This run uses the IHP SG13G2 PDK with a modified .lib file. The gates' delay, capacitance and power values were changed, so the results differ from those of the original IHP SG13G2. The other PDK files (.lef, .gds, wire RC) are unchanged.

$ cat src/rtl/plcp_frame_receiver_pkg.sv
`default_nettype none
// ============================================================================
//  Module   : plcp_pkg
//  Brief    : Shared PLCP types and constants (receiver and transmitter).
//  Revision : 1.0  initial release
// ============================================================================
package plcp_pkg;

  typedef enum logic [1:0] {
    HUNT   = 2'd0,
    SIGNAL = 2'd1,
    DATA   = 2'd2
  } plcp_state_t;

  localparam logic [7:0] PREAMBLE_PATTERN = 8'hAA;
  localparam int SIGNAL_BITS = 24;
  localparam int RATE_W      = 4;
  localparam int LENGTH_W    = 12;
  localparam int TAIL_BITS   = 6;
  localparam int SCR_WIDTH   = 7;
  localparam int SCR_TAP_HI  = 6;
  localparam int SCR_TAP_LO  = 3;

  // Field order matches transmission order: rate arrives first.
  typedef struct packed {
    logic [RATE_W-1:0]    rate;
    logic                 reserved;
    logic [LENGTH_W-1:0]  length;
    logic                 parity;
    logic [TAIL_BITS-1:0] tail;
  } plcp_signal_t;

  function automatic logic signal_parity(input plcp_signal_t s);
    return ^{s.rate, s.reserved, s.length};
  endfunction

endpackage
`default_nettype wire

$ cat src/rtl/plcp_frame_receiver_if.sv
`default_nettype none
// ============================================================================
//  Module   : plcp_frame_receiver_if
//  Brief    : Serial line input and MAC-side output bundle of the receiver.
//  Revision : 1.0  initial release
// ============================================================================
interface plcp_frame_receiver_if;
  import plcp_pkg::*;

  logic                InValid;
  logic                Input;
  logic [7:0]          DataOut;
  logic                DataValid;
  logic [RATE_W-1:0]   RateOut;
  logic [LENGTH_W-1:0] LengthOut;
  logic                HeaderValid;
  logic                HeaderError;
  logic                FrameDone;
  logic                Busy;

  modport master (
    output InValid, Input,
    input  DataOut, DataValid, RateOut, LengthOut,
           HeaderValid, HeaderError, FrameDone, Busy
  );

  modport slave (
    input  InValid, Input,
    output DataOut, DataValid, RateOut, LengthOut,
           HeaderValid, HeaderError, FrameDone, Busy
  );

endinterface
`default_nettype wire

$ cat src/rtl/plcp_frame_receiver_descrambler.sv
`default_nettype none
// ============================================================================
//  Module   : plcp_descrambler
//  Brief    : Additive x^7+x^4+1 descrambler, one bit per enabled cycle.
//  Revision : 1.0  initial release
// ============================================================================
module plcp_descrambler
  import plcp_pkg::*;
#(
  parameter logic [SCR_WIDTH-1:0] RESET_SEED = 7'h5D
) (
  input  logic                 Clock,
  input  logic                 Reset,
  input  logic                 Load,
  input  logic [SCR_WIDTH-1:0] Seed,
  input  logic                 En,
  input  logic                 Input,
  output logic                 Output
);

  logic [SCR_WIDTH-1:0] r_state;
  logic                 w_fb;

  assign w_fb   = r_state[SCR_TAP_HI] ^ r_state[SCR_TAP_LO];
  assign Output = Input ^ w_fb;

  always_ff @(posedge Clock or posedge Reset) begin
    if (Reset) begin
      r_state <= RESET_SEED;
    end else if (Load) begin
      r_state <= Seed;
    end else if (En) begin
      r_state <= {r_state[SCR_WIDTH-2:0], w_fb};
    end
  end

endmodule
`default_nettype wire

$ cat src/rtl/plcp_frame_receiver.sv
`default_nettype none
// ============================================================================
//  Module   : plcp_frame_receiver
//  Brief    : Serial 802.11a PLCP receiver: preamble lock, SIGNAL parse,
//             payload descramble to bytes. Define PLCP_SIGNAL_CHECK_EN to
//             enable full SIGNAL field validation.
//  Revision : 1.0  initial release
// ============================================================================
module plcp_frame_receiver
  import plcp_pkg::*;
#(
  parameter int                   PREAMBLE_BITS  = 96,
  parameter int                   MAX_LENGTH     = 4095,
  parameter logic [SCR_WIDTH-1:0] SCRAMBLER_SEED = 7'h5D
) (
  input  logic                  Clock,
  input  logic                  Reset,
  plcp_frame_receiver_if.slave  bus
);

  localparam int                  ALT_W     = $clog2(PREAMBLE_BITS + 1);
  localparam logic [LENGTH_W-1:0] c_max_len = LENGTH_W'(MAX_LENGTH);
`ifdef PLCP_SIGNAL_CHECK_EN
  localparam logic                c_check_en = 1'b1;
`else
  localparam logic                c_check_en = 1'b0;
`endif

  plcp_state_t          r_state;
  plcp_state_t          w_state_nxt;

  logic [ALT_W-1:0]     r_alt_cnt;
  logic [4:0]           r_bit_cnt;
  logic [SIGNAL_BITS-2:0] r_sig;
  logic [6:0]           r_byte_sh;
  logic [LENGTH_W-1:0]  r_byte_cnt;

  logic [7:0]           r_data_out;
  logic                 r_data_valid;
  logic [RATE_W-1:0]    r_rate;
  logic [LENGTH_W-1:0]  r_length;
  logic                 r_hdr_valid;
  logic                 r_hdr_err;
  logic                 r_frame_done;

  logic [ALT_W-1:0]     w_alt_inc;
  logic                 w_expect;
  logic                 w_match;
  logic                 w_lock;
  logic                 w_sig_last;
  plcp_signal_t         w_hdr;
  logic                 w_len_zero;
  logic                 w_len_err;
  logic                 w_fmt_err;
  logic                 w_err;
  logic                 w_byte_last;
  logic                 w_last_byte;
  logic                 w_descr_out;

  logic                 w_load;
  logic                 w_descr_en;
  logic                 w_hdr_valid;
  logic                 w_hdr_err;
  logic                 w_data_valid;
  logic                 w_frame_done;

  // Preamble starts with 1, so the expected bit follows the pattern phase.
  assign w_expect   = PREAMBLE_PATTERN[3'd7 - r_alt_cnt[2:0]];
  assign w_match    = (bus.Input == w_expect);
  assign w_alt_inc  = r_alt_cnt + ALT_W'(1);
  assign w_lock     = (r_state == HUNT) && bus.InValid && w_match &&
                      (w_alt_inc == ALT_W'(PREAMBLE_BITS)) && !bus.Input;

  assign w_sig_last = (r_state == SIGNAL) && bus.InValid &&
                      (r_bit_cnt == 5'(SIGNAL_BITS - 1));
  assign w_hdr      = plcp_signal_t'({r_sig, bus.Input});
  assign w_len_zero = (w_hdr.length == '0);
  assign w_len_err  = (w_hdr.length > c_max_len);
  assign w_fmt_err  = (signal_parity(w_hdr) != w_hdr.parity) | w_hdr.reserved |
                      (|w_hdr.tail) | ~w_hdr.rate[0];
  assign w_err      = w_len_err | (c_check_en & w_fmt_err);

  assign w_byte_last = (r_state == DATA) && bus.InValid && (r_bit_cnt[2:0] == 3'd7);
  assign w_last_byte = ((r_byte_cnt + LENGTH_W'(1)) == r_length);

  plcp_descrambler #(
    .RESET_SEED (SCRAMBLER_SEED)
  ) u_descrambler (
    .Clock  (Clock),
    .Reset  (Reset),
    .Load   (w_load),
    .Seed   (SCRAMBLER_SEED),
    .En     (w_descr_en),
    .Input  (bus.Input),
    .Output (w_descr_out)
  );

  always_ff @(posedge Clock or posedge Reset) begin
    if (Reset) begin
      r_state <= HUNT;
    end else begin
      r_state <= w_state_nxt;
    end
  end

  always_comb begin
    w_state_nxt = r_state;
    case (r_state)
      HUNT: begin
        if (w_lock) begin
          w_state_nxt = SIGNAL;
        end
      end
      SIGNAL: begin
        if (w_sig_last) begin
          w_state_nxt = (w_err || w_len_zero) ? HUNT : DATA;
        end
      end
      DATA: begin
        if (w_byte_last && w_last_byte) begin
          w_state_nxt = HUNT;
        end
      end
      default: w_state_nxt = HUNT;
    endcase
  end

  always_comb begin
    w_load       = 1'b0;
    w_descr_en   = 1'b0;
    w_hdr_valid  = 1'b0;
    w_hdr_err    = 1'b0;
    w_data_valid = 1'b0;
    w_frame_done = 1'b0;
    case (r_state)
      SIGNAL: begin
        w_hdr_valid  = w_sig_last & ~w_err;
        w_hdr_err    = w_sig_last &  w_err;
        w_load       = w_sig_last & ~w_err & ~w_len_zero;
        w_frame_done = w_sig_last & ~w_err &  w_len_zero;
      end
      DATA: begin
        w_descr_en   = bus.InValid;
        w_data_valid = w_byte_last;
        w_frame_done = w_byte_last & w_last_byte;
      end
      default: ;
    endcase
  end

  // Strobes are rewritten every clock so each lasts exactly one cycle.
  always_ff @(posedge Clock or posedge Reset) begin
    if (Reset) begin
      r_alt_cnt    <= '0;
      r_bit_cnt    <= '0;
      r_sig        <= '0;
      r_byte_sh    <= '0;
      r_byte_cnt   <= '0;
      r_data_out   <= '0;
      r_data_valid <= 1'b0;
      r_rate       <= '0;
      r_length     <= '0;
      r_hdr_valid  <= 1'b0;
      r_hdr_err    <= 1'b0;
      r_frame_done <= 1'b0;
    end else begin
      r_data_valid <= w_data_valid;
      r_hdr_valid  <= w_hdr_valid;
      r_hdr_err    <= w_hdr_err;
      r_frame_done <= w_frame_done;

      if (w_sig_last) begin
        r_rate   <= w_hdr.rate;
        r_length <= w_hdr.length;
      end

      if (bus.InValid) begin
        case (r_state)
          HUNT: begin
            r_bit_cnt <= '0;
            if (w_lock) begin
              r_alt_cnt <= '0;
            end else if (w_match) begin
              r_alt_cnt <= w_alt_inc;
            end else begin
              r_alt_cnt <= {{(ALT_W-1){1'b0}}, bus.Input};
            end
          end
          SIGNAL: begin
            r_sig      <= {r_sig[SIGNAL_BITS-3:0], bus.Input};
            r_bit_cnt  <= w_sig_last ? 5'd0 : r_bit_cnt + 5'd1;
            r_byte_cnt <= '0;
          end
          DATA: begin
            r_byte_sh <= {r_byte_sh[5:0], w_descr_out};
            r_bit_cnt <= w_byte_last ? 5'd0 : r_bit_cnt + 5'd1;
            if (w_byte_last) begin
              r_data_out <= {r_byte_sh, w_descr_out};
              r_byte_cnt <= r_byte_cnt + LENGTH_W'(1);
            end
          end
          default: ;
        endcase
      end
    end
  end

  assign bus.DataOut     = r_data_out;
  assign bus.DataValid   = r_data_valid;
  assign bus.RateOut     = r_rate;
  assign bus.LengthOut   = r_length;
  assign bus.HeaderValid = r_hdr_valid;
  assign bus.HeaderError = r_hdr_err;
  assign bus.FrameDone   = r_frame_done;
  assign bus.Busy        = (r_state != HUNT);

endmodule
`default_nettype wire
$ cat src/flat_wrapper.sv
// flat-port wrapper written by rule: the top's interface ports become plain ports
module plcp_frame_receiver_flat import plcp_pkg::*;
#(
  parameter int                   PREAMBLE_BITS  = 96,
  parameter int                   MAX_LENGTH     = 4095,
  parameter logic [SCR_WIDTH-1:0] SCRAMBLER_SEED = 7'h5D
)
  (Clock, Reset, bus_InValid, bus_Input, bus_DataOut, bus_DataValid, bus_RateOut, bus_LengthOut, bus_HeaderValid, bus_HeaderError, bus_FrameDone, bus_Busy);
  plcp_frame_receiver_if bus_i ();
  input  logic Clock;
  input  logic Reset;
  input wire logic [$bits(bus_i.InValid)-1:0] bus_InValid;
  input wire logic [$bits(bus_i.Input)-1:0] bus_Input;
  output wire logic [$bits(bus_i.DataOut)-1:0] bus_DataOut;
  output wire logic [$bits(bus_i.DataValid)-1:0] bus_DataValid;
  output wire logic [$bits(bus_i.RateOut)-1:0] bus_RateOut;
  output wire logic [$bits(bus_i.LengthOut)-1:0] bus_LengthOut;
  output wire logic [$bits(bus_i.HeaderValid)-1:0] bus_HeaderValid;
  output wire logic [$bits(bus_i.HeaderError)-1:0] bus_HeaderError;
  output wire logic [$bits(bus_i.FrameDone)-1:0] bus_FrameDone;
  output wire logic [$bits(bus_i.Busy)-1:0] bus_Busy;
  assign bus_i.InValid = bus_InValid;
  assign bus_i.Input = bus_Input;
  assign bus_DataOut = bus_i.DataOut;
  assign bus_DataValid = bus_i.DataValid;
  assign bus_RateOut = bus_i.RateOut;
  assign bus_LengthOut = bus_i.LengthOut;
  assign bus_HeaderValid = bus_i.HeaderValid;
  assign bus_HeaderError = bus_i.HeaderError;
  assign bus_FrameDone = bus_i.FrameDone;
  assign bus_Busy = bus_i.Busy;
  plcp_frame_receiver #(.PREAMBLE_BITS(PREAMBLE_BITS), .MAX_LENGTH(MAX_LENGTH), .SCRAMBLER_SEED(SCRAMBLER_SEED)) u_core (.Clock(Clock), .Reset(Reset), .bus(bus_i));
endmodule
$ cat config.mk
export PLATFORM = ihp-sg13g2
export DESIGN_NAME = plcp_frame_receiver_flat
export DESIGN_NICKNAME = d
export VERILOG_FILES = /design/src/rtl/plcp_frame_receiver_pkg.sv /design/src/rtl/plcp_frame_receiver_if.sv /design/src/rtl/plcp_frame_receiver_descrambler.sv /design/src/rtl/plcp_frame_receiver.sv /design/src/flat_wrapper.sv
export SDC_FILE = /design/constraint.sdc
export NUM_CORES = 1
export LEC_CHECK = 0
export BUFFER_PORTS_ARGS = -buffer_cell sg13g2_buf_2
export CAP_MARGIN = 30
export CORE_ASPECT_RATIO = 1.75
export CORE_UTILIZATION = 40
export DETAILED_ROUTE_END_ITERATION = 12
export GPL_TIMING_DRIVEN = 0
export LIB_FILES = /design/modified/sg13g2_stdcell_typ_1p20V_25C.lib
export MAX_ROUTING_LAYER = Metal4
export PLACE_DENSITY = 0.65
export SLEW_MARGIN = 10
export SYNTH_ARGS = -nofsm -noshare
export SYNTH_HDL_FRONTEND = slang
export SYNTH_SLANG_ARGS = --single-unit
$ cat constraint.sdc
create_clock -name Clock -period 5.1 [get_ports Clock]
set_input_delay 0.765 -clock Clock [delete_from_list [all_inputs] [get_ports Clock]]
set_output_delay 0.765 -clock Clock [all_outputs]
set_load 0.02 [all_outputs]
$ cat ihp-sg13g2_excerpts/config.mk
# From ihp-sg13g2/config.mk (excerpt)
# The design's config.mk overrides what is set with ?=.
export DONT_USE_CELLS += \
sg13g2_lgcp_1 \
sg13g2_sighold \
sg13g2_slgcp_1 \
sg13g2_dfrbp_2
export IO_PLACER_V ?= Metal2
export IO_PLACER_H ?= Metal3
export CORE_MARGIN ?= 17.5
export PLACE_DENSITY ?= 0.65
export MIN_ROUTING_LAYER    ?= Metal2
export MAX_ROUTING_LAYER    ?= Metal5
$ cat ihp-sg13g2_excerpts/tech.lef
# From ihp-sg13g2/lef/sg13g2_tech.lef (excerpt)
LAYER Metal2
  TYPE ROUTING ;
  DIRECTION VERTICAL ;
  PITCH 0.48 ;
  WIDTH 0.20 ;
END Metal2
LAYER Metal3
  TYPE ROUTING ;
  DIRECTION HORIZONTAL ;
  PITCH 0.42 ;
  WIDTH 0.20 ;
END Metal3
LAYER Metal4
  TYPE ROUTING ;
  DIRECTION VERTICAL ;
  PITCH 0.48 ;
  WIDTH 0.20 ;
END Metal4
LAYER Metal5
  TYPE ROUTING ;
  DIRECTION HORIZONTAL ;
  PITCH 0.42 ;
  WIDTH 0.20 ;
END Metal5
# From ihp-sg13g2/lef/sg13g2_stdcell.lef (excerpt)
SITE CoreSite
  CLASS CORE ;
  SIZE 0.48 BY 3.78 ;
END CoreSite
$ cat ihp-sg13g2_excerpts/setRC.tcl
# From ihp-sg13g2/setRC.tcl (excerpt)
# Resistance in kohm and capacitance in pF, per um of wire. Final timing uses extracted values instead.
set_layer_rc -layer Metal2 -resistance 2.53519E-03 -capacitance 1.69121E-04
set_layer_rc -layer Metal3 -resistance 1.54329E-03 -capacitance 1.82832E-04
set_layer_rc -layer Metal4 -resistance 6.31424E-04 -capacitance 1.66454E-04
set_layer_rc -layer Metal5 -resistance 6.84051E-04 -capacitance 8.57431E-05
set_wire_rc -signal -resistance 2.07259E-03 -capacitance 1.73072E-04
set_wire_rc -clock -resistance 2.48603E-03 -capacitance 1.44812E-04
$ cat ihp-sg13g2_excerpts/modified/cells.lib
/* Modified .lib (not the original IHP SG13G2 values) */
/* An excerpt, not the whole library; the values are the modified ones that the flow read. It holds,
   for a selection of cell families, the type with the most total area after synthesis of run 1.
   Some cells of the worst setup path after synthesis of run 1 are included. Delay tables are given
   for some arcs of that path, cut to the rows and columns near its slews and loads. Of an arc's
   conditions, only those that set its delay on the path are kept. Further tables are examples, with
   their first few index points only. Everything else is left out. */
/* /design/modified/sg13g2_stdcell_typ_1p20V_25C.lib (modified) */
library (sg13g2_stdcell_typ_1p20V_25C) {
  delay_model : table_lookup;
  capacitive_load_unit (1,pf);
  leakage_power_unit : "1pW";
  time_unit : "1ns";
  voltage_unit : "1V";
  nom_voltage : 1.2;
  power_lut_template (POWER_7x7ds1) {
    variable_1 : input_transition_time;
    variable_2 : total_output_net_capacitance;
  }
  lu_table_template (TIMING_DELAY_7x7ds1) {
    variable_1 : input_net_transition;
    variable_2 : total_output_net_capacitance;
  }
  power_lut_template (passive_POWER_7x1ds1) {
    variable_1 : input_transition_time;
  }
  cell (sg13g2_a21oi_1) {
    area : 9.072;
    cell_leakage_power : 122.49;
    pin (Y) {
      direction : "output";
      function : "!((A1*A2)+B1)";
      max_capacitance : 0.3;
    }
    pin (A1) {
      direction : "input";
      capacitance : 0.00201933;
    }
    pin (A2) {
      direction : "input";
      capacitance : 0.00204316;
    }
    pin (B1) {
      direction : "input";
      capacitance : 0.00192845;
    }
  }
  cell (sg13g2_a22oi_1) {
    area : 10.8486;
    pin (Y) {
      direction : "output";
      function : "!((A1*A2)+(B1*B2))";
      max_capacitance : 0.3;
      timing () {
        related_pin : "B2";
        timing_sense : negative_unate;
        timing_type : combinational;
        when : "(A1 * !A2)";
        cell_rise (TIMING_DELAY_7x7ds1) {
          index_1 ("0.0186, 0.0966");
          index_2 ("0.001, 0.0234");
          values ( \
            "0.0659837, 0.244744", \
            "0.10357, 0.292482" \
          );
        }
      }
    }
    pin (A1) {
      direction : "input";
      capacitance : 0.00207942;
    }
    pin (A2) {
      direction : "input";
      capacitance : 0.00207411;
    }
    pin (B1) {
      direction : "input";
      capacitance : 0.00203537;
    }
    pin (B2) {
      direction : "input";
      capacitance : 0.00202031;
    }
  }
  cell (sg13g2_and2_1) {
    area : 9.072;
    pin (X) {
      direction : "output";
      function : "(A*B)";
      max_capacitance : 0.3;
      timing () {
        related_pin : "A";
        timing_sense : positive_unate;
        timing_type : combinational;
        cell_rise (TIMING_DELAY_7x7ds1) {
          index_1 ("0.174, 0.3294, 0.6408");
          index_2 ("0.001, 0.0234, 0.039");
          values ( \
            "0.167455, 0.266273, 0.327667", \
            "0.209252, 0.312154, 0.373205", \
            "0.264985, 0.378053, 0.438956" \
          );
        }
      }
    }
    pin (A) {
      direction : "input";
      capacitance : 0.00172894;
    }
    pin (B) {
      direction : "input";
      capacitance : 0.00172456;
    }
  }
  cell (sg13g2_and4_1) {
    area : 14.5152;
    cell_leakage_power : 112.413;
    pin (X) {
      direction : "output";
      function : "(A*B*C*D)";
      max_capacitance : 0.3;
    }
    pin (A) {
      direction : "input";
      capacitance : 0.00161144;
    }
    pin (B) {
      direction : "input";
      capacitance : 0.00169714;
    }
    pin (C) {
      direction : "input";
      capacitance : 0.00169401;
    }
    pin (D) {
      direction : "input";
      capacitance : 0.00169942;
    }
  }
  cell (sg13g2_buf_1) {
    area : 7.2576;
    cell_leakage_power : 115.833;
    pin (X) {
      direction : "output";
      function : "A";
      max_capacitance : 0.3;
      timing () {
        related_pin : "A";
        timing_sense : positive_unate;
        timing_type : combinational;
        cell_fall (TIMING_DELAY_7x7ds1) {
          index_1 ("0.0186, 0.0966");
          index_2 ("0.001, 0.0234, 0.039");
          values ( \
            "0.0769395, 0.157521, 0.20845", \
            "0.124803, 0.207519, 0.258544" \
          );
        }
      }
    }
    pin (A) {
      direction : "input";
      capacitance : 0.00212759;
    }
  }
  cell (sg13g2_dfrbpq_1) {
    area : 48.9888;
    cell_leakage_power : 474.78;
    pin (Q) {
      direction : "output";
      function : "IQ";
      max_capacitance : 0.3;
      timing () {
        related_pin : "CLK";
        timing_sense : non_unate;
        timing_type : rising_edge;
        cell_rise (TIMING_DELAY_7x7ds1) {
          index_1 ("0.0186, 0.0966, 0.174");
          index_2 ("0.001, 0.0234, 0.039");
          values ( \
            "0.137555, 0.194969, 0.233087", \
            "0.170617, 0.228538, 0.266758", \
            "0.193206, 0.25102, 0.28923" \
          );
        }
      }
    }
    pin (CLK) {
      direction : "input";
      capacitance : 0.00185569;
      internal_power () {
        rise_power (passive_POWER_7x1ds1) {
          index_1 ("0.0186, 0.0966, 0.174");
          values ( \
            "0.00751182, 0.00724914, 0.00726709" \
          );
        }
      }
    }
    pin (D) {
      direction : "input";
      capacitance : 0.000951145;
    }
    pin (RESET_B) {
      direction : "input";
      capacitance : 0.00340806;
    }
    ff (IQ,IQN) {
      clear : "RESET_B'";
      clocked_on : "CLK";
      next_state : "D";
    }
  }
  cell (sg13g2_inv_1) {
    area : 5.4432;
    cell_leakage_power : 60.4831;
    pin (Y) {
      direction : "output";
      function : "!(A)";
      max_capacitance : 0.3;
      timing () {
        related_pin : "A";
        timing_sense : negative_unate;
        timing_type : combinational;
        cell_rise (TIMING_DELAY_7x7ds1) {
          index_1 ("0.0186, 0.0966");
          index_2 ("0.001, 0.0234, 0.039");
          values ( \
            "0.0302301, 0.124798, 0.188361", \
            "0.0585551, 0.187247, 0.253343" \
          );
        }
      }
    }
    pin (A) {
      direction : "input";
      capacitance : 0.0028101;
    }
  }
  cell (sg13g2_mux2_1) {
    area : 18.144;
    cell_leakage_power : 167.511;
    pin (X) {
      direction : "output";
      function : "(!S*A0)+(S*A1)";
      max_capacitance : 0.3;
      timing () {
        related_pin : "A0";
        timing_sense : positive_unate;
        timing_type : combinational;
        cell_rise (TIMING_DELAY_7x7ds1) {
          index_1 ("0.0186, 0.0966");
          index_2 ("0.001, 0.0234, 0.039");
          values ( \
            "0.0956479, 0.181146, 0.234887", \
            "0.138643, 0.224544, 0.278402" \
          );
        }
      }
      internal_power () {
        related_pin : "S";
        rise_power (POWER_7x7ds1) {
          index_1 ("0.0186, 0.0966, 0.174");
          index_2 ("0.001, 0.0234, 0.039");
          values ( \
            "0.00698911, 0.00728217, 0.00730335", \
            "0.00691878, 0.00719698, 0.00724195", \
            "0.00689476, 0.00711844, 0.00716587" \
          );
        }
      }
    }
    pin (A0) {
      direction : "input";
      capacitance : 0.00205761;
    }
    pin (A1) {
      direction : "input";
      capacitance : 0.00213461;
    }
    pin (S) {
      direction : "input";
      capacitance : 0.00373723;
    }
  }
  cell (sg13g2_nand2_1) {
    area : 7.2576;
    cell_leakage_power : 56.8719;
    pin (Y) {
      direction : "output";
      function : "!(A*B)";
      max_capacitance : 0.3;
    }
    pin (A) {
      direction : "input";
      capacitance : 0.0024819;
    }
    pin (B) {
      direction : "input";
      capacitance : 0.00256118;
    }
  }
  cell (sg13g2_nand3b_1) {
    area : 12.7008;
    pin (Y) {
      direction : "output";
      function : "!(!A_N*B*C)";
      max_capacitance : 0.3;
      timing () {
        related_pin : "B";
        timing_sense : negative_unate;
        timing_type : combinational;
        cell_fall (TIMING_DELAY_7x7ds1) {
          index_1 ("0.0186, 0.0966, 0.174");
          index_2 ("0.001, 0.0234, 0.039");
          values ( \
            "0.082098, 0.280933, 0.417188", \
            "0.118301, 0.329871, 0.466801", \
            "0.143103, 0.375278, 0.514733" \
          );
        }
      }
    }
    pin (A_N) {
      direction : "input";
      capacitance : 0.0019114;
    }
    pin (B) {
      direction : "input";
      capacitance : 0.00255686;
    }
    pin (C) {
      direction : "input";
      capacitance : 0.00257126;
    }
  }
  cell (sg13g2_nor2_1) {
    area : 7.2576;
    cell_leakage_power : 53.9003;
    pin (Y) {
      direction : "output";
      function : "!(A+B)";
      max_capacitance : 0.3;
    }
    pin (A) {
      direction : "input";
      capacitance : 0.00240214;
    }
    pin (B) {
      direction : "input";
      capacitance : 0.00230606;
    }
  }
  cell (sg13g2_nor4_1) {
    area : 10.8864;
    pin (Y) {
      direction : "output";
      function : "!(A+B+C+D)";
      max_capacitance : 0.3;
      timing () {
        related_pin : "A";
        timing_sense : negative_unate;
        timing_type : combinational;
        cell_fall (TIMING_DELAY_7x7ds1) {
          index_1 ("0.0966, 0.174");
          index_2 ("0.001, 0.0234, 0.039");
          values ( \
            "0.0914741, 0.188847, 0.242126", \
            "0.122035, 0.242644, 0.30365" \
          );
        }
      }
    }
    pin (A) {
      direction : "input";
      capacitance : 0.00235953;
    }
    pin (B) {
      direction : "input";
      capacitance : 0.00237237;
    }
    pin (C) {
      direction : "input";
      capacitance : 0.00234814;
    }
    pin (D) {
      direction : "input";
      capacitance : 0.00223775;
    }
  }
  cell (sg13g2_o21ai_1) {
    area : 9.072;
    cell_leakage_power : 91.1808;
    pin (Y) {
      direction : "output";
      function : "!((A1+A2)*B1)";
      max_capacitance : 0.3;
      timing () {
        related_pin : "A1";
        timing_sense : negative_unate;
        timing_type : combinational;
        cell_rise (TIMING_DELAY_7x7ds1) {
          index_1 ("0.0186, 0.0966");
          index_2 ("0.001, 0.0234");
          values ( \
            "0.0782046, 0.261644", \
            "0.111558, 0.299557" \
          );
        }
      }
      internal_power () {
        related_pin : "B1";
        rise_power (POWER_7x7ds1) {
          index_1 ("0.0186, 0.0966");
          index_2 ("0.001, 0.0234");
          values ( \
            "0.00165709, 0.00215961", \
            "0.00150703, 0.00192866" \
          );
        }
      }
    }
    pin (A1) {
      direction : "input";
      capacitance : 0.00225894;
    }
    pin (A2) {
      direction : "input";
      capacitance : 0.0022382;
    }
    pin (B1) {
      direction : "input";
      capacitance : 0.00215045;
    }
  }
  cell (sg13g2_or2_1) {
    area : 9.072;
    cell_leakage_power : 82.7244;
    pin (X) {
      direction : "output";
      function : "(A+B)";
      max_capacitance : 0.3;
      timing () {
        related_pin : "A";
        timing_sense : positive_unate;
        timing_type : combinational;
        cell_rise (TIMING_DELAY_7x7ds1) {
          index_1 ("0.0186, 0.0966, 0.174");
          index_2 ("0.001, 0.0234, 0.039");
          values ( \
            "0.05073, 0.110107, 0.149197", \
            "0.0841774, 0.144025, 0.183163", \
            "0.105747, 0.166378, 0.205478" \
          );
        }
      }
    }
    pin (A) {
      direction : "input";
      capacitance : 0.00202437;
    }
    pin (B) {
      direction : "input";
      capacitance : 0.00188364;
    }
  }
  cell (sg13g2_tielo) {
    area : 7.2576;
    cell_leakage_power : 54.3771;
    pin (L_LO) {
      direction : "output";
      function : "0";
    }
  }
  cell (sg13g2_xnor2_1) {
    area : 14.5152;
    cell_leakage_power : 214.244;
    pin (Y) {
      direction : "output";
      function : "!(A^B)";
      max_capacitance : 0.3;
      timing () {
        related_pin : "A";
        timing_sense : non_unate;
        timing_type : combinational;
        cell_rise (TIMING_DELAY_7x7ds1) {
          index_1 ("0.0186, 0.0966, 0.174");
          index_2 ("0.001, 0.0234");
          values ( \
            "0.0810502, 0.277758", \
            "0.122087, 0.325689", \
            "0.14758, 0.367087" \
          );
        }
      }
    }
    pin (A) {
      direction : "input";
      capacitance : 0.00393525;
    }
    pin (B) {
      direction : "input";
      capacitance : 0.00356182;
    }
  }
}
Results with the modified .lib:
# --- Cells and area after synthesis of run 1, for the excerpt's cell types ---
synth_cells_by_type:
  columns: ["lib_cell", "n", "area_um2"]
  rows:
  - ["dfrbpq_1", 90, 4409.0]
  - ["mux2_1", 60, 1088.6]
  - ["o21ai_1", 33, 299.4]
  - ["nand2_1", 20, 145.2]
  - ["nor2_1", 20, 145.2]
  - ["xnor2_1", 10, 145.2]
  - ["a21oi_1", 14, 127.0]
  - ["inv_1", 15, 81.6]
  - ["nor4_1", 7, 76.2]
  - ["buf_1", 10, 72.6]
  - ["and4_1", 3, 43.5]
  - ["a22oi_1", 4, 43.4]
  - ["nand3b_1", 3, 38.1]
  - ["and2_1", 4, 36.3]
  - ["or2_1", 4, 36.3]
  - ["tielo", 1, 7.3]
  - ["types not in the excerpt (15)", 65, 714.9]
  - ["all cells", 363, 7509.7]

# --- Cell delays on the worst setup path before layout of run 1 ---
# No wires, ideal clock.
synth_path_start:
  path_kind: "input to register"
  port_arrival_ns: 0.7650
synth_path_arcs:
  columns: ["lib_cell", "pins", "edges", "input_transition_ns", "fanout", "load_cap_pF", "arc_delay_ns", "out_arrival_ns"]
  rows:
  - ["nand3b_1", "B to Y", "rise to fall", 0.0000, 1, 0.0021, 0.0831, 0.8481]
  - ["buf_1", "A to X", "fall to fall", 0.0677, 7, 0.0232, 0.1884, 1.0365]
  - ["nor4_2", "D to Y", "fall to rise", 0.1164, 3, 0.0064, 0.1776, 1.2141]
  - ["and2_1", "A to X", "rise to rise", 0.1946, 1, 0.0022, 0.1781, 1.3922]
  - ["buf_1", "A to X", "rise to rise", 0.0416, 9, 0.0218, 0.1762, 1.5684]
  - ["nor4_1", "A to Y", "rise to fall", 0.1424, 1, 0.0020, 0.1144, 1.6828]
  - ["a22oi_1", "B2 to Y", "fall to rise", 0.0724, 1, 0.0009, 0.0915, 1.7743]
synth_path_end:
  arrival_ns: 1.7743
  required_time_ns: 4.9825
  setup_slack_ns: 3.2081

Results with the modified .lib:
==> results of run 1 <==
## worst max-delay path: cells and delay by family, from the launching register on
family	cells	cell delay, ns
AO/OA/AOI/OAI	1	0.31
flip-flops	1	0.17
AND/OR/NAND/NOR	3	0.83
buffers and inverters	4	0.68
multiplexers	1	0.29
## final cells by class
| type | instances | area share (%) |
|---|---|---|
| inverters | 16 | 1.05 |
| plain buffers | 17 | 1.77 |
| clock buffers | 23 | 8.99 |
| tie cells | 1 | 0.0823 |
| multi-input cells | 239 | 32.3 |
| flip-flops and latches | 90 | 50.0 |
| repair buffers | 63 | 5.82 |
## per-stage QoR
stage | setup slack, ns | instance area, um^2 | hold slack (ns)
global route | 2.47 | 8820 | 0.307
finish | 2.70 | 8820 | 0.278
detailed placement | 2.36 | 8020 | 0.271
CTS | 2.67 | 8820 | 0.282
floorplan | 2.65 | 7510 | 0.249
global placement | 1.76 | 7790 | 0.265
## routing by layer
layer,GRT usage (%),vias up
Metal5,-,-
Metal4,0,0
Metal3,7.72,63
Metal2,16.0,1309
Metal1,-,1517
## how the worst min path moves through the flow
stage,to,slack [ns],cells after the start
final,u_core.r_sig[0]$_DFFE_PP0P_,0.28,2
after global routing,u_core.r_sig[0]$_DFFE_PP0P_,0.31,2
after CTS,u_core.r_sig[0]$_DFFE_PP0P_,0.28,2
after detailed placement,u_core.r_sig[0]$_DFFE_PP0P_,0.27,2
after global placement,u_core.r_sig[0]$_DFFE_PP0P_,0.26,2
after floorplan,u_core.r_sig[0]$_DFFE_PP0P_,0.25,2
## sequential cells by signal (all words and copies together) (netlist names)
name                          cells
u_core.r_alt_cnt                  7
u_core.r_state                    2
u_core.bus.RateOut                4
u_core.r_byte_sh                  7
u_core.bus.LengthOut             12
u_core.r_byte_cnt                12
u_core.bus.DataOut                8
u_core.r_sig                     23
u_core.r_bit_cnt                  5
u_core.u_descrambler.r_state      7
u_core.bus.DataValid              1
u_core.bus.HeaderValid            1
u_core.bus.FrameDone              1
## report_power, final
part / switching (mW) / internal (mW) / total, mW
sequential: 0.00206 / 0.648 / 0.650
clock: 0.181 / 0.464 / 0.646
combinational: 0.0132 / 0.00484 / 0.0180
total: 0.196 / 1.12 / 1.31
## cell usage in the layout (no fill, tap or decap), types with 2 or more instances in the layout
cell	count
buf_1	48
a21o_1	9
nor4_1	7
dfrbpq_1	90
buf_2	36
inv_1	15
nor3_1	10
a22oi_1	4
nand3b_1	3
nand3_1	9
buf_16	16
nand2b_1	9
buf_8	2
and2_1	4
or3_1	2
xor2_1	5
nor2b_1	6
mux2_1	60
nand4_1	3
a221oi_1	2
nand2_1	20
o21ai_1	33
a21oi_1	14
xnor2_1	10
and4_1	3
or2_1	4
nor2_1	20
## cell families (layout without fill, tap and decap cells)
family	count (synthesis)	after routing	synth area share [%]
multiplexers	60	60	14.5
AND/OR/NAND/NOR	102	102	12.3
flip-flops	90	90	58.7
AO/OA/AOI/OAI	62	62	8.16
other	1	1	0.0966
buffers and inverters	33	119	3.31
XOR/XNOR	15	15	2.90
==> results.tsv, run 1 <==
stage	metric	value	unit
final_layout	share of cells above drive strength 1	12.9	%
final_layout	Post-Layout Cell Count	449	
sta	Final Cycle Share	47.1	%
clock_network	Root Driver	buf_8	
die	die width	139	um
die	Initial Util	41.0	%
sta	final hold violations	0	
placed_design	Final HPWL DP	9.09	mm
job	count of max-cap constraint violations	0	
route	WL/cell	26.9	um
power	VDD IR max	1.53	mV
setup_path	critical path launch point type	flip-flop	
logic_synthesis	Post-synth top cells	dfrbpq_1 (90), mux2_1 (60), o21ai_1 (33)	
die	Die Ht	216	um
route	Metal4 wire length	389	um
sta	Final min period	2.40	ns
setup_path	reg2reg setup slack	2.70	ns
placed_design	RePlAce Congestion	0.567	
setup_path	crit path DAT	2.72	ns
placed_design	placed insts	426	
logic_synthesis	top_reg_cell synth	dfrbpq_1	
placed_design	port bufs	31	
power	Total Power	1.31	mW
status	failing checks	fanout limit	
final_layout	Reg area	4410	um^2
setup_path	critical path type	flip-flop to flip-flop	
route	top sig layer	Metal4	
clock_network	Clock Sink Count	90	
setup_path	FF-to-FF path depth	9	
final_layout	P&R area growth vs syn	17.4	%
global_routing	largest net degree at the start of global routing	17	
setup_path	Critical Path Most Common Cell	buf_1	
setup_path	Critical Path End	u_core.bus.FrameDone$_DFF_PP0_	
sta	total negative slack	0	ns
route	drt total wl	12.1	mm
clock_network	Max clock buf depth	2	
logic_synthesis	synth top area cells	dfrbpq_1 (59%), mux2_1 (14%), o21ai_1 (4.0%)	
setup_path	CP Cell Sequence	buf_8, buf_1, nand4_1, buf_2, buf_1, nor3_2, mux2_1, nor4_1, a21o_1	
logic_synthesis	count of different cell masters after synthesis	31	
clock_network	CTS tree	done	
global_routing	first-pass GRT wire length	19.2	mm
route	Metal3 wire length	4.63	mm
route	starting DRC count in detailed routing	130	
clock_network	Hold-fix buffers, CTS	0	
route	WL Metal2	7.07	mm
setup_path	CP peak stage delay	0.34	ns
sta	Slew @ Worst Pin	0.352	ns
final_layout	Core Util, Final	48.1	%
min_path	Min-Delay Path Class	flip-flop to flip-flop	
final_layout	Multi-input gate area	2840	um^2
logic_synthesis	post-synth top area cell	dfrbpq_1	
final_layout	Inserted Diodes	0	
logic_synthesis	Synth top area share	58.7	%
die	die footprint	30000	um^2
setup_path	Critical-path top delay cell	nor4_1	
route	DRT antenna net count	0	
setup_path	Critical Path End Type	flip-flop	
die	Well Taps	0	
global_routing	Total GRT Usage	7.89	%
final_layout	fillers	1033	
logic_synthesis	synthesized area	7510	um^2
setup_path	RR Startpoint	u_core.r_byte_cnt[0]$_DFFE_PP0P_	
logic_synthesis	synthesis-stage register bit count	90	
clock_network	CTS Buf Count	17	
die	Placeable Area	18300	um^2
sta	RSZ-0062 raised after global routing	no	
setup_path	crit path max fanout	8	
sta	max-fanout violation count	1	
logic_synthesis	Mapped Cells	363	
setup_path	CP required	5.42	ns
final_layout	final net count	449	
sta	Rel. slew slack	86.0	%
logic_synthesis	syn nets	367	
logic_synthesis	synth warn	1	
route	DR vias	2889	
logic_synthesis	Seq/Total Area, Yosys	58.7	%
route	router iterations before antenna repair	4	
global_routing	initial antenna violation count	0	
route	Residual DRC	0	
die	I/O pin cnt	33	
setup_path	CP startpoint	u_core.r_byte_cnt[0]$_DFFE_PP0P_	
logic_synthesis	most frequent cell after synthesis	dfrbpq_1	
sta	fmax	416	MHz
sta	Final Max Tran Viols	0	
status	outcome	finished with violations	
route	DR vias/cell	6.43	
clock_network	post_cts resized	0	
clock_network	Reg clk slew, reported paths	0.04	ns
clock_network	Worst-Skew Late Latency	0.44	ns
clock_network	Post-CTS Setup Repair Bufs	0	
sta	skew final	0.00546	ns
global_routing	GR Overflow Total	0	
die	Site Rows	47	
power	leakage	610	nW
power	Pwr Density	149	nW/um^2
clock_network	H-tree depth	4	
min_path	Hold Crit Start	u_core.r_sig[0]$_DFFE_PP0P_	
logic_synthesis	Avg Synthesized Cell Area	20.7	um^2
global_routing	vias in the first global route	2948	
setup_path	worst r2r dst	u_core.bus.FrameDone$_DFF_PP0_	
sta	Setup Viol. Count Final	0	
Note: power is estimated with default switching activity, not from simulation.
==> run 2, diff against run 1 <==
Clock period 5.1 ns to 2.52 ns, I/O delays scaled along.
Results with the modified .lib:
==> run 2 against run 1 <==
Net effect:
- the run still ends with fanout limit unresolved
- wire length rose by 0.17%
- maximum frequency rose by 5.3%
- clock power rose by 100%
- sequential share of layout area fell by 0.062 points
- clock skew barely moved
- final area rose by 0.12%
- critical endpoint unchanged
- largest cell class unchanged
- largest power group unchanged
==> results.tsv, run 2 (synthesized netlist as in run 1, its figures left out) <==
stage	metric	value	unit	change
clock_network	CTS Buf Count	17		unchanged
placed_design	RePlAce Congestion	0.567		unchanged
global_routing	vias in the first global route	2948		unchanged
sta	fmax	438	MHz	was 416 MHz
setup_path	CP required	2.84	ns	was 5.42 ns
power	Clock Power Share	49.2	%	was 49.1%
route	router iterations before antenna repair	4		unchanged
sta	Final Max Tran Viols	0		unchanged
setup_path	Critical Path End	u_core.bus.FrameDone$_DFF_PP0_		unchanged
setup_path	worst r2r dst	u_core.bus.FrameDone$_DFF_PP0_		unchanged
route	drt total wl	12.1	mm	about the same
global_routing	first-pass GRT wire length	19.2	mm	unchanged
sta	skew final	0.00532	ns	was 0.00546 ns
power	sequential share of power	49.5	%	about the same
clock_network	Max clock buf depth	2		unchanged
die	Site Rows	47		unchanged
power	VDD IR max	3.10	mV	was 1.53 mV
route	Residual DRC	0		unchanged
sta	Rel. slew slack	87.6	%	was 86.0%
route	DR vias	2879		was 2,889
setup_path	crit path DAT	2.61	ns	was 2.72 ns
die	I/O pin cnt	33		unchanged
global_routing	GR Overflow Total	0		unchanged
die	Initial Util	41.0	%	unchanged
final_layout	highest-count cells in the layout ignoring fill and taps	dfrbpq_1 (90), mux2_1 (60), buf_1 (48)		unchanged
die	Placeable Area	18300	um^2	unchanged
setup_path	Critical Path End Type	flip-flop		unchanged
setup_path	critical path launch point type	flip-flop		unchanged
global_routing	largest net degree at the start of global routing	17		unchanged
setup_path	crit path max fanout	8		unchanged
sta	post-route setup slack	0.237	ns	was 2.70 ns
die	die footprint	30000	um^2	unchanged
job	count of max-cap constraint violations	0		unchanged
setup_path	FF-to-FF path depth	9		unchanged
sta	Slew @ Worst Pin	0.312	ns	was 0.352 ns
power	Sw Pwr	0.398	mW	was 0.196 mW
clock_network	Reg clk slew, reported paths	0.04	ns	about the same
route	DR vias/cell	6.41		was 6.43
final_layout	Core Util, Final	48.1	%	about the same
placed_design	Final HPWL DP	9.09	mm	unchanged
setup_path	RR Startpoint	u_core.r_byte_cnt[0]$_DFFE_PP0P_		unchanged
placed_design	pre-CTS setup slack	0.112	ns	was 2.36 ns
clock_network	Worst-Skew Late Latency	0.44	ns	about the same
final_layout	P&R area growth vs syn	17.5	%	was 17.4%
setup_path	reg2reg setup slack	0.24	ns	was 2.70 ns
final_layout	Biggest register	u_core.r_sig		unchanged
setup_path	critical path type	flip-flop to flip-flop		unchanged
final_layout	max FFs per register	23		unchanged
sta	Final min period	2.28	ns	was 2.40 ns
placed_design	port bufs	31		unchanged
sta	Hold WS	0.194	ns	was 0.278 ns
sta	final hold violations	0		unchanged
power	leakage	609	nW	was 610 nW
final_layout	share of cells above drive strength 1	13.1	%	was 12.9%
final_layout	final net count	449		unchanged
sta	RSZ-0062 raised after global routing	no		unchanged
sta	max-fanout violation count	1		unchanged
min_path	Min-Delay Path Class	input port to flip-flop		was flip-flop to flip-flop
route	starting DRC count in detailed routing	128		was 130
power	Pint	2.26	mW	was 1.12 mW
status	outcome	finished with violations		unchanged
clock_network	H-tree depth	4		unchanged
status	failing checks	fanout limit		unchanged
clock_network	CTS tree	done		unchanged
sta	Setup Viol. Count Final	0		unchanged
die	die width	139	um	unchanged
final_layout	Inserted Diodes	0		unchanged
sta	Final Cycle Share	90.6	%	was 47.1%
final_layout	most common cell after layout, fill and taps aside	dfrbpq_1		unchanged
route	WL/cell	27.0	um	was 26.9 um
clock_network	Post-CTS Setup Repair Bufs	0		unchanged
power	Comb power frac	1.4	%	about the same
die	Die Ht	216	um	unchanged
clock_network	Clock Sink Count	90		unchanged
global_routing	initial antenna violation count	0		unchanged
clock_network	Root Driver	buf_8		unchanged
setup_path	CP startpoint	u_core.r_byte_cnt[0]$_DFFE_PP0P_		unchanged
die	Well Taps	0		unchanged
power	Pwr Density	301	nW/um^2	was 149 nW/um^2
global_routing	Total GRT Usage	7.89	%	unchanged
route	DRT antenna net count	0		unchanged
power	Net Sw Frac	15.0	%	was 14.9%
==> run 2: area by class of cell <==
| cell class | count | area (um^2) |
|---|---|---|
| clock buffer | 23 | 793 |
| buffer | 17 | 156 |
| inverter | 16 | 92.5 |
| fill | 1032 | 9510 |
| tie | 1 | 7.26 |
| multi-input combinational | 239 | 2860 |
| timing repair buffer | 63 | 513 |
| sequential | 90 | 4410 |
==> run 2: power groups by stage <==
stage | logic, mW | registers [mW] | clock network, mW
detailed placement | 0.0366 | 1.33 | 0
global placement | 0.0288 | 1.34 | 0
global route | 0.0412 | 1.31 | 1.38
finish | 0.0363 | 1.32 | 1.31
floorplan | 0.0196 | 1.34 | 0
CTS | 0.0371 | 1.31 | 1.33
==> run 2: per-stage QoR <==
step | instances | total power [mW] | setup TNS (ns) | area (um^2)
2_1_floorplan | 363 | 1.36 | 0 | 7510
4_1_cts | 449 | 2.68 | 0 | 8820
6_report | 449 | 2.66 | 0 | 8830
5_1_grt | 449 | 2.74 | 0 | 8830
3_3_place_gp | 394 | 1.37 | -36.94 | 7790
3_5_place_dp | 426 | 1.37 | 0 | 8020
==> run 2: timing repair <==
action,in CTS,in global routing
endpoints found under the setup margin,0,2
hold buffers,0,0
gates resized for setup,0,1
==> run 2: per-layer routing <==
metal	vias up	GRT usage, %	routed length [um]
Metal5	-	-	0
Metal4	0	0	360
Metal3	50	7.72	4650
Metal2	1313	16.0	7100
Metal1	1516	-	-
==> run 2: how the worst min path moves through the flow <==
| stage | from | to | slack (ns) | cells after the start |
|---|---|---|---|---|
| global placement | u_core.r_sig[0]$_DFFE_PP0P_ | u_core.r_sig[0]$_DFFE_PP0P_ | 0.26 | 2 |
| floorplan | u_core.r_sig[0]$_DFFE_PP0P_ | u_core.r_sig[0]$_DFFE_PP0P_ | 0.25 | 2 |
| global route | bus_InValid | u_core.r_bit_cnt[1]$_DFFE_PP0P_ | 0.18 | 2 |
| detailed placement | u_core.r_sig[0]$_DFFE_PP0P_ | u_core.r_sig[0]$_DFFE_PP0P_ | 0.27 | 2 |
| finish | bus_InValid | u_core.r_bit_cnt[1]$_DFFE_PP0P_ | 0.19 | 2 |
| CTS | bus_InValid | u_core.r_bit_cnt[1]$_DFFE_PP0P_ | 0.19 | 2 |
==> run 2: worst max-delay path: stages (launching register included) <==
cell and delay, ns:
dfrbpq_1 0.17, buf_8 0.10, buf_1 0.21, nand4_1 0.21, buf_2 0.18, buf_1 0.21, nor3_2 0.28, mux2_1 0.30
nor4_2 0.25, a21o_1 0.27
